<file path="src/rtl/seg_scan_driver.sv">
// Six-digit seven-segment scan driver: one slot per digit, blanked slot head,
// per-digit blink. All outputs are registered.
module seg_scan_driver #(
   parameter int                     led_num      = 6,
   parameter int                     segment_num  = 7,
   parameter int                     DIGIT_CYCLES = 8333,
   parameter int                     BLANK_CYCLES = 64,
   parameter int                     BLINK_CYCLES = 12500000,
   parameter logic [segment_num-1:0] SEG_OFF      = 7'h7F
) (
   input  logic                           clk,
   input  logic                           rst,
   input  logic                           enable,
   input  logic [led_num*segment_num-1:0] seg_in,
   input  logic [led_num-1:0]             blink_mask,
   output logic [segment_num-1:0]         seg_out,
   output logic [led_num-1:0]             dig_sel,
   output logic                           frame_tick
);

   localparam int CW = (DIGIT_CYCLES > 1) ? $clog2(DIGIT_CYCLES) : 1;
   localparam int IW = (led_num > 1) ? $clog2(led_num) : 1;
   localparam int BW = (BLINK_CYCLES > 1) ? $clog2(BLINK_CYCLES) : 1;

   localparam logic [CW-1:0] CNT_LAST   = CW'(DIGIT_CYCLES - 1);
   localparam logic [CW-1:0] BLANK_END  = CW'(BLANK_CYCLES);
   localparam logic [IW-1:0] IDX_LAST   = IW'(led_num - 1);
   localparam logic [BW-1:0] BLINK_LAST = BW'(BLINK_CYCLES - 1);

   logic [CW-1:0]          cnt_q, cnt_d;
   logic [IW-1:0]          idx_q, idx_d;
   logic [BW-1:0]          blink_cnt_q, blink_cnt_d;
   logic                   blink_phase_q, blink_phase_d;
   logic [segment_num-1:0] snap_q, snap_d;
   logic [segment_num-1:0] seg_out_q, seg_out_d;
   logic [led_num-1:0]     dig_sel_q, dig_sel_d;
   logic                   frame_tick_q, frame_tick_d;

   logic [segment_num-1:0] sel_seg;
   logic [led_num-1:0]     sel_onehot;
   logic                   sel_blink;

   // Decode the current digit index once; reused for snapshot, select and blink.
   always_comb begin
      sel_seg    = SEG_OFF;
      sel_onehot = '0;
      sel_blink  = 1'b0;
      for (int k = 0; k < led_num; k++) begin
         if (idx_q == IW'(k)) begin
            sel_seg       = seg_in[k*segment_num +: segment_num];
            sel_onehot[k] = 1'b1;
            sel_blink     = blink_mask[k];
         end
      end
   end

   always_comb begin
      blink_cnt_d   = blink_cnt_q + 1'b1;
      blink_phase_d = blink_phase_q;
      if (blink_cnt_q == BLINK_LAST) begin
         blink_cnt_d   = '0;
         blink_phase_d = ~blink_phase_q;
      end

      cnt_d        = '0;
      idx_d        = '0;
      snap_d       = snap_q;
      seg_out_d    = SEG_OFF;
      dig_sel_d    = '0;
      frame_tick_d = 1'b0;

      if (enable) begin
         idx_d = idx_q;
         if (cnt_q == CNT_LAST) begin
            cnt_d = '0;
            idx_d = (idx_q == IDX_LAST) ? '0 : idx_q + 1'b1;
         end else begin
            cnt_d = cnt_q + 1'b1;
         end

         // Pattern is frozen at slot start so a mid-slot seg_in change cannot tear.
         if (cnt_q == '0) snap_d = sel_seg;

         if (cnt_q >= BLANK_END) begin
            dig_sel_d = sel_onehot;
            seg_out_d = (blink_phase_q && sel_blink) ? SEG_OFF : snap_q;
         end

         frame_tick_d = (cnt_q == CNT_LAST) && (idx_q == IDX_LAST);
      end
   end

   always_ff @(posedge clk) begin
      if (rst) begin
         cnt_q         <= '0;
         idx_q         <= '0;
         blink_cnt_q   <= '0;
         blink_phase_q <= 1'b0;
         snap_q        <= SEG_OFF;
         seg_out_q     <= SEG_OFF;
         dig_sel_q     <= '0;
         frame_tick_q  <= 1'b0;
      end else begin
         cnt_q         <= cnt_d;
         idx_q         <= idx_d;
         blink_cnt_q   <= blink_cnt_d;
         blink_phase_q <= blink_phase_d;
         snap_q        <= snap_d;
         seg_out_q     <= seg_out_d;
         dig_sel_q     <= dig_sel_d;
         frame_tick_q  <= frame_tick_d;
      end
   end

   assign seg_out    = seg_out_q;
   assign dig_sel    = dig_sel_q;
   assign frame_tick = frame_tick_q;

endmodule

</file>
<file path="config.mk">
export PLATFORM = ihp-sg13g2
export DESIGN_NAME = seg_scan_driver
export DESIGN_NICKNAME = d
export VERILOG_FILES = /design/src/rtl/seg_scan_driver.sv
export SDC_FILE = /design/constraint.sdc
export NUM_CORES = 1
export LEC_CHECK = 0
export BUFFER_PORTS_ARGS = -buffer_cell sg13g2_buf_2
export CORE_MARGIN = 25
export CORE_UTILIZATION = 55
export DETAILED_ROUTE_END_ITERATION = 8
export GPL_ROUTABILITY_DRIVEN = 0
export PLACE_DENSITY = 0.86
export SLEW_MARGIN = 20
export SYNTH_ARGS = -nofsm -noshare
export SYNTH_HDL_FRONTEND = slang
export SYNTH_SLANG_ARGS = --single-unit
</file>
<file path="constraint.sdc">
create_clock -name clk -period 1.3 [get_ports clk]
set_input_delay 0.13 -clock clk [delete_from_list [all_inputs] [get_ports clk]]
set_output_delay 0.13 -clock clk [all_outputs]
set_load 0.01 [all_outputs]
</file>
==> impl_results.md, run 1 <==
* Final period util at 0.954
* Kind of critical path: flop to flop
* Total Nets Final at 542
* Logic pwr share at 0.039
* Distinct cell type count of the synthesized netlist at 30
* Power density over the cells at 564 mW/mm²
* Stage delay of the slowest cell on the critical path at approximately 0.26 ns
* Minimum clock period after layout at 1.24 ns
* Final Hold Fails at 0
* Filler cell count at 464
* Setup slack on the worst flop-to-flop path at 0.06 ns
* Capturing point of the worst reg2reg path: snap_q[4]
* Fraction of final layout cells with drive strength greater than 1 at 0.204
* Overflow after GRT at 0
* Final setup violating endpoints at 0
* Largest net degree at the start of global routing at 17
* Total routing resource utilization after global routing at 0.0664
* Die Span Y at between 150 and 200 µm
* Synth Cell Area at 0.00591 mm²
* Wire length the detailed router placed on Metal2 at 6.69 mm
* Fin Hold WS at around 0.028 ns
* Clock power frac at 0.341
* Initial antenna violation count at 0
* Count of inserted tapcells at 0
* Failing checks: max-fanout violations
* Main synth FF type: sg13g2_dfrbpq_1
* Worst-case clock skew at 0.00620 ns
* Die footprint at 0.0236 mm²
* Endpoint of the worst hold-timing path: idx_q[0]
* IR drop worst, VDD at 12.0 mV
* Iteration-0 DRC Markers at around 210
* H-tree depth at 4
* Crit Reg-Reg Startpoint: cnt_q[1]
* FF+latch area at 0.00309 mm²
* Clock slew at reported path FFs at 0.03 ns
* Remaining antenna violation count after routing at 0
* Final core utilization at 0.712
* Syn Area/Cell at 18.2 µm²
* Pre-Repair DR Iteration Count at 4
* Metal3 Routed Length at 4.15 mm
* Sequential fraction of the synthesis area at 0.522
* Top fanout value on the critical path at 5
* IO buf count at between 60 and 70
* Aggregate routed wire length at 11.3 mm
* Maximum clock frequency at 0.806 GHz
* Via count of the first global-routing pass at around 2700
* Antenna diode count at 0
* Endpoint type of the worst setup path: flop
* Layout-stage area growth over the synthesis result at 26.8%
* Signal arrival time at the worst endpoint at between 1 and 1.5 ns
* DRC violation count after routing at 0
* Actual slew at the worst max-slew pin at 0.285 ns
* CTS tree: built
* Tightest Hold Check Type: primary input to flop
* Syn. warnings at 1
* Headroom to the max-slew limit at 0.886
* Worst-case clock buffer depth at 2
* Multi-input gate area in the final layout at 0.00264 mm²
* Number of standard-cell rows in the floorplan at 27
* Switching component of the power at 0.608 mW
* Outcome: finished with violations
* Latest clock arrival within the worst-skew pair at about 0.33 ns
* Total via count in the routed design at 2716
* Relative contribution of sequential cells to total power at 0.620
* Wire length of the first global-routing pass at 17.4 mm
* HPWL reported at the end of detailed placement at roughly 9 mm
* Slowest stage cell, crit path: sg13g2_or4_1
* Syn Inst Count at around 330
* Initial Util at 0.561
* WP data required at approximately 1.5 ns
* Max-cap violation count at 0
* Sw Share at 0.144
* Internal cell power at 3.62 mW
* Worst-path cell chain: nor4_2 > nand3_1 > or4_1 > buf_4 > a21oi_1 > o21ai_1
* Count of boundary I/O pins at 65
* Routed length per placed instance at 23.1 µm
* Via density per instance at 5.54
* Core Area at roughly 0.011 mm²
* Length of routed Metal4 wiring at between 400 and 500 µm
* Number of buffers added by the clock tree synthesis step at 17
* Startpoint type of the worst setup path: flop
* Root Buffer Master: sg13g2_buf_4
* Number of max-fanout violations in the final report at 1
* # clock sinks at 63
* Depth of the worst register-to-register path at 6
* Instance count along the most critical hold path at 3
* Count of pins over their slew limit at 0
* Leak pwr at 236 nW
* Hold path startpoint: enable
* Die X-Extent at 154 µm
* Flop and latch count out of synthesis at 63
==> state kept, by name, indices dropped and copies added, names as in the netlist <==
name / cells
frame_tick: 1
dig_sel: 6
blink_cnt_q: 24
snap_q: 7
blink_phase_q: 1
cnt_q: 14
idx_q: 3
seg_out: 7
==> layout by cell type, fill, tap and decap left out, types with 2 or more instances in the layout <==
| cell type | synthesis | layout |
|---|---|---|
| sg13g2_buf_2 | 7 | 68 |
| sg13g2_tiehi | 1 | 63 |
| sg13g2_dfrbpq_1 | 63 | 61 |
| sg13g2_nor2_1 | 52 | 52 |
| sg13g2_buf_1 | 4 | 26 |
| sg13g2_nand3_1 | 19 | 19 |
| sg13g2_o21ai_1 | 19 | 19 |
| sg13g2_xnor2_1 | 18 | 18 |
| sg13g2_xor2_1 | 18 | 18 |
| sg13g2_buf_8 | 2 | 16 |
| sg13g2_nand2_1 | 15 | 15 |
| sg13g2_nand4_1 | 13 | 13 |
| sg13g2_nand2b_1 | 11 | 11 |
| sg13g2_a21oi_1 | 12 | 11 |
| sg13g2_inv_1 | 8 | 9 |
| sg13g2_nor3_1 | 9 | 9 |
| sg13g2_and4_1 | 7 | 6 |
| sg13g2_and2_1 | 7 | 6 |
| sg13g2_nor4_1 | 6 | 6 |
| sg13g2_mux2_1 | 6 | 6 |
| sg13g2_mux4_1 | 6 | 6 |
| sg13g2_a22oi_1 | 4 | 4 |
| sg13g2_nor2b_1 | 4 | 4 |
| sg13g2_buf_4 | 0 | 4 |
| sg13g2_or2_1 | 3 | 3 |
| sg13g2_nor4_2 | 3 | 3 |
| sg13g2_or4_1 | 2 | 2 |
| sg13g2_and3_1 | 2 | 2 |
| sg13g2_nor2_2 | 2 | 2 |
| sg13g2_dfrbpq_2 | 0 | 2 |
==> cells in the mapped netlist (8+ instances only) <==
library cell | instances | area share
sg13g2_a21oi_1 | 12 | 0.018
sg13g2_dfrbpq_1 | 63 | 0.52
sg13g2_inv_1 | 8 | 0.0074
sg13g2_nand2_1 | 15 | 0.018
sg13g2_nand2b_1 | 11 | 0.017
sg13g2_nand3_1 | 19 | 0.029
sg13g2_nand4_1 | 13 | 0.024
sg13g2_nor2_1 | 52 | 0.064
sg13g2_nor3_1 | 9 | 0.014
sg13g2_o21ai_1 | 19 | 0.029
sg13g2_xnor2_1 | 18 | 0.044
sg13g2_xor2_1 | 18 | 0.044
==> per-stage QoR <==
step           setup slack (ns)  total power [mW]  std cells  TNS (ns)  area (µm²)
2_1_floorplan             0.232              2.73        387         0        6360
3_3_place_gp              0.106              2.78        463         0        6990
3_5_place_dp           0.000859              2.79        463         0        6990
4_1_cts                  0.0378              4.24        483         0        7410
5_1_grt                -0.00264              4.36        490  -0.00731        7500
6_report                 0.0600              4.23        490         0        7500
==> how the worst max path moves through the flow <==
stage                            endpoint  slack (ns)           start
after global placement    blink_cnt_q[15]        0.11  blink_cnt_q[0]
after CTS                  blink_cnt_q[3]        0.04  blink_cnt_q[0]
final                           snap_q[4]        0.06        cnt_q[1]
after detailed placement   blink_cnt_q[3]      0.0009  blink_cnt_q[0]
after global routing            snap_q[4]      -0.003        cnt_q[1]
after floorplan                 cnt_q[10]        0.23        cnt_q[0]
==> cells by family after synthesis <==
logic type / share of synthesized area
buffers and inverters: 0.0310
other: 0.00123
multiplexers: 0.0571
AND/OR/NAND/NOR: 0.245
flip-flops: 0.522
XOR/XNOR: 0.0884
AO/OA/AOI/OAI: 0.0549
==> worst max-delay path: cells and delay by family (launching register included) <==
family | cells | cell delay, ns
and+or+nand+nor | 3 | 0.62
DFF | 1 | 0.22
AOI/OAI and AO/OA | 2 | 0.16
buffers and inverters | 1 | 0.11
==> final cells by class <==
| type | instances | area share |
|---|---|---|
| clock buffers | 17 | 0.0523 |
| clock inverters | 1 | 0.000726 |
| inverters | 8 | 0.00581 |
| multi-input cells | 240 | 0.352 |
| flip-flops and latches | 63 | 0.412 |
| tie cells | 63 | 0.0610 |
| repair buffers | 98 | 0.115 |
==> per-layer routing <==
layer,GRT usage,share of wire,vias up
Metal1,-,-,1453
Metal2,0.182,0.59,1184
Metal3,0.0927,0.37,76
Metal4,0.00231,0.039,3
Metal5,0,0.0017,-
==> power by group through the flow <==
stage / Combinational, mW / Clock, mW / Sequential [mW]
6_report: 0.164 / 1.44 / 2.62
5_1_grt: 0.181 / 1.56 / 2.62
4_1_cts: 0.152 / 1.47 / 2.62
3_5_place_dp: 0.148 / 0 / 2.64
3_3_place_gp: 0.144 / 0 / 2.64
2_1_floorplan: 0.0871 / 0 / 2.64
==> what timing repair did <==
action / in CTS / in global routing
gates resized for setup: 0 / 8
setup buffers: 1 / 7
hold buffers: 1 / 0
setup endpoints to repair: 2 / 26
pin swaps: 0 / 5
endpoints found under the hold margin: 1 / 0
(Power assumes the default switching activity.)
==> run 2, diff against run 1 <==
ABC_AREA = 1   (was default)
BUFFER_PORTS_ARGS = default   (was -buffer_cell sg13g2_buf_2)
DONT_BUFFER_PORTS = 1   (was default)
PLACE_DENSITY = 0.79   (was 0.86)
==> run 2 against run 1 <==
  * Die area shrank 4.8%
  * First-iteration DRC count rose by 24%
  * Core utilization is 4.3 points higher
  * Sequential power about the same
  * Count of clock-buffer cells in the layout grew 14
  * Worst hold slack worse by 0.016 ns
  * Via count rose by 2.8%
  * The flow finishes with violations (max-fanout violations, negative setup slack)
  * Critical path type unchanged
==> impl_results.md, run 2 <==
* Largest net degree at the start of global routing at 17
* Worst-case clock skew at ~0.0086 ns
* DRC violation count after routing at 0
* Count of boundary I/O pins at 65
* Power density over the cells at 593 mW/mm²
* Via count of the first global-routing pass at 2711
* Total Nets Final at 570
* Final core utilization at 0.755
* Syn. warnings at 1
* Antenna diode count at 0
* Post-synth top area share at 0.562
* Final period util at 1.13
* Root Buffer Master: sg13g2_buf_4
* Metal3 Use GR at 0.0911
* Top fanout value on the critical path at 5
* Actual slew at the worst max-slew pin at 0.199 ns
* Cell types with the highest counts after synthesis: sg13g2_nor2_1 (79), sg13g2_dfrbpq_1 (63), sg13g2_inv_1 (56), sg13g2_nand2_1 (37), sg13g2_nor3_1 (35)
* Overflow after GRT at 0
* Leading post-synthesis cells by cell area: sg13g2_dfrbpq_1 (56%), sg13g2_nor2_1 (10%), sg13g2_nor3_1 (5.8%)
* Startpoint type of the worst setup path: flop
* Remaining antenna violation count after routing at 0
* Minimum clock period after layout at roughly 1.5 ns
* Instance count along the most critical hold path at 4
* Syn Area/Cell at between 15 and 20 µm²
* Multi-input gate area in the final layout at between 0.002 and 0.0025 mm²
* Tightest Hold Check Type: primary input to flop
* HPWL reported at the end of detailed placement at between 8 and 9 mm
* Clock slew at reported path FFs at 0.03 ns
* Number of buffers added by the clock tree synthesis step at 17
* Kind of critical path: flop to flop
* Flop and latch count out of synthesis at 63
* Die footprint at about 0.022 mm²
* Maximum clock frequency at 0.682 GHz
* Biggest area consumer among synthesized cells: sg13g2_dfrbpq_1
* H-tree depth at 4
* Synth Cell Area at 0.00549 mm²
* # clock sinks at 63
* Max-cap violation count at 0
* WP data required at around 1.5 ns
* Distinct cell type count of the synthesized netlist at 22
* Total via count in the routed design at about 2800
* Number of standard-cell rows in the floorplan at 26
* Worst-path cell chain: nand3_1 > nor3_2 > nand4_1 > nor3_2 > nand4_1 > nor3_2 > nand3_1 > nand2b_2 > nor2b_2
* Count of inserted tapcells at 0
* Count of pins over their slew limit at 0
* Most common cell after layout, fill and taps aside: sg13g2_buf_1
* Main synth FF type: sg13g2_dfrbpq_1
* Leak pwr at approximately 200 nW
* Headroom to the max-slew limit at 0.921
* CTS tree: built
* IR drop worst, VDD at approximately 4.6 mV
* Worst-case clock buffer depth at 2
* Pre-Repair DR Iteration Count at 4
* FF+latch area at ~0.0031 mm²
* Routed length per placed instance at 21.3 µm
* Die X-Extent at between 100 and 150 µm
* Global-route Metal2 utilization at 0.197
* Commonest cells after routing, fill and taps aside: sg13g2_buf_1 (74), sg13g2_nor2_1 (64), sg13g2_tiehi (63), sg13g2_dfrbpq_1 (57), sg13g2_inv_1 (45)
* Die Span Y at 150 µm
* Via density per instance at 5.25
* Leading registers by flop count: blink_cnt_q: 24 flops, cnt_q: 14 flops
* Flip-flop count of the largest register after layout at 24
* Initial Util at 0.562
* IO buf count at 0
* Endpoint type of the worst setup path: flop
* Latest clock arrival within the worst-skew pair at 0.34 ns
* Register bank with the most flops: blink_cnt_q
* Layout-stage area growth over the synthesis result at 34.3%
* Aggregate routed wire length at 11.3 mm
* Failing checks: max-fanout violations, negative setup slack
* Sequential fraction of the synthesis area at 0.562
* Outcome: finished with violations
* Filler cell count at 401
* Core Area at 0.00977 mm²
* Cell repeated most along the worst path: sg13g2_nor3_2
* Wire length of the first global-routing pass at between 15 and 20 mm
* GR Util Metal4 at 0
* Most used routing layer: Metal2
* Fraction of final layout cells with drive strength greater than 1 at 0.186
* Number of max-fanout violations in the final report at 1
* Total routing resource utilization after global routing at 0.0689
* Most frequent cell after synthesis: sg13g2_nor2_1
* Signal arrival time at the worst endpoint at ~1.7 ns
* Initial antenna violation count at 0
* Depth of the worst register-to-register path at 9
* Unrepaired setup endpoints after global routing: true
* Slowest stage cell, crit path: sg13g2_dfrbpq_2
* Iteration-0 DRC Markers at 265
* Stage delay of the slowest cell on the critical path at around 0.19 ns
* Worst setup margin at -0.165 ns
* Final Hold Fails at 0
* Overall power consumption at 4.37 mW
* Syn Inst Count at between 300 and 400
* Final setup violating endpoints at 12
-- run 2: cells by family after synthesis --
family                 count (synthesis)  share of synthesized area
AO/OA/AOI/OAI                         44                     0.0760
other                                  1                    0.00132
buffers and inverters                 61                     0.0622
AND/OR/NAND/NOR                      195                      0.298
flip-flops                            63                      0.562
-- run 2: timing repair --
| item | 4_1_cts | 5_1_grt |
|---|---|---|
| setup buffers | 12 | 17 |
| resized for setup | 11 | 50 |
| hold buffers | 5 | 1 |
| gates cloned | 0 | 0 |
| pin swaps | 2 | 11 |
| setup endpoints to repair | 15 | 46 |
| endpoints found under the hold margin | 11 | 1 |
-- run 2: final timing paths --
| check | startpoint | end | slack [ns] |
|---|---|---|---|
| worst max-delay path | blink_cnt_q[0] | blink_cnt_q[23] | -0.17 |
| worst min-delay path | seg_in[19] | snap_q[5] | 0.01 |
| worst max register to register | blink_cnt_q[0] | blink_cnt_q[23] | -0.17 |
| worst min register to register | snap_q[4] | seg_out[4] | 0.29 |
-- run 2: routing by layer --
layer   up-vias  wire length (µm)
Metal1     1494                 -
Metal2     1229              6880
Metal3       70              4020
Metal4        0               425
Metal5        -                 0
-- run 2: final cells by class --
type | instances | share of cell area
sequential | 63 | 0.420
clock inverter | 1 | 0.000738
clock buffer | 31 | 0.0669
inverter | 57 | 0.0458
timing repair buffer | 78 | 0.0987
multi-input combinational | 239 | 0.306
tie | 63 | 0.0620
-- run 2: power breakdown --
part           internal, mW  total [mW]  switching (mW)
sequential             2.60        2.61         0.00957
clock                  1.05        1.62           0.567
combinational        0.0607       0.140          0.0789
total                  3.72        4.37           0.656
-- run 2: metrics by stage --
stage | setup TNS [ns] | hold WS, ns | setup slack (ns) | cell area, µm² | cells
final | -1.32 | 0.0121 | -0.165 | 7370 | 532
after detailed placement | -1.19 | 0.245 | -0.172 | 6370 | 471
after CTS | -1.14 | 0.00243 | -0.143 | 7080 | 519
after floorplan | -0.826 | 0.237 | -0.163 | 5970 | 426
after global routing | -3.22 | 0.0176 | -0.282 | 7370 | 532
after global placement | -0.166 | 0.242 | -0.0398 | 6370 | 471
-- run 2: critical path, delay by kind of cell, from the launching register on --
family / cells / cell delay (ns)
simple gates: 9 / 1.16
flops: 1 / 0.19
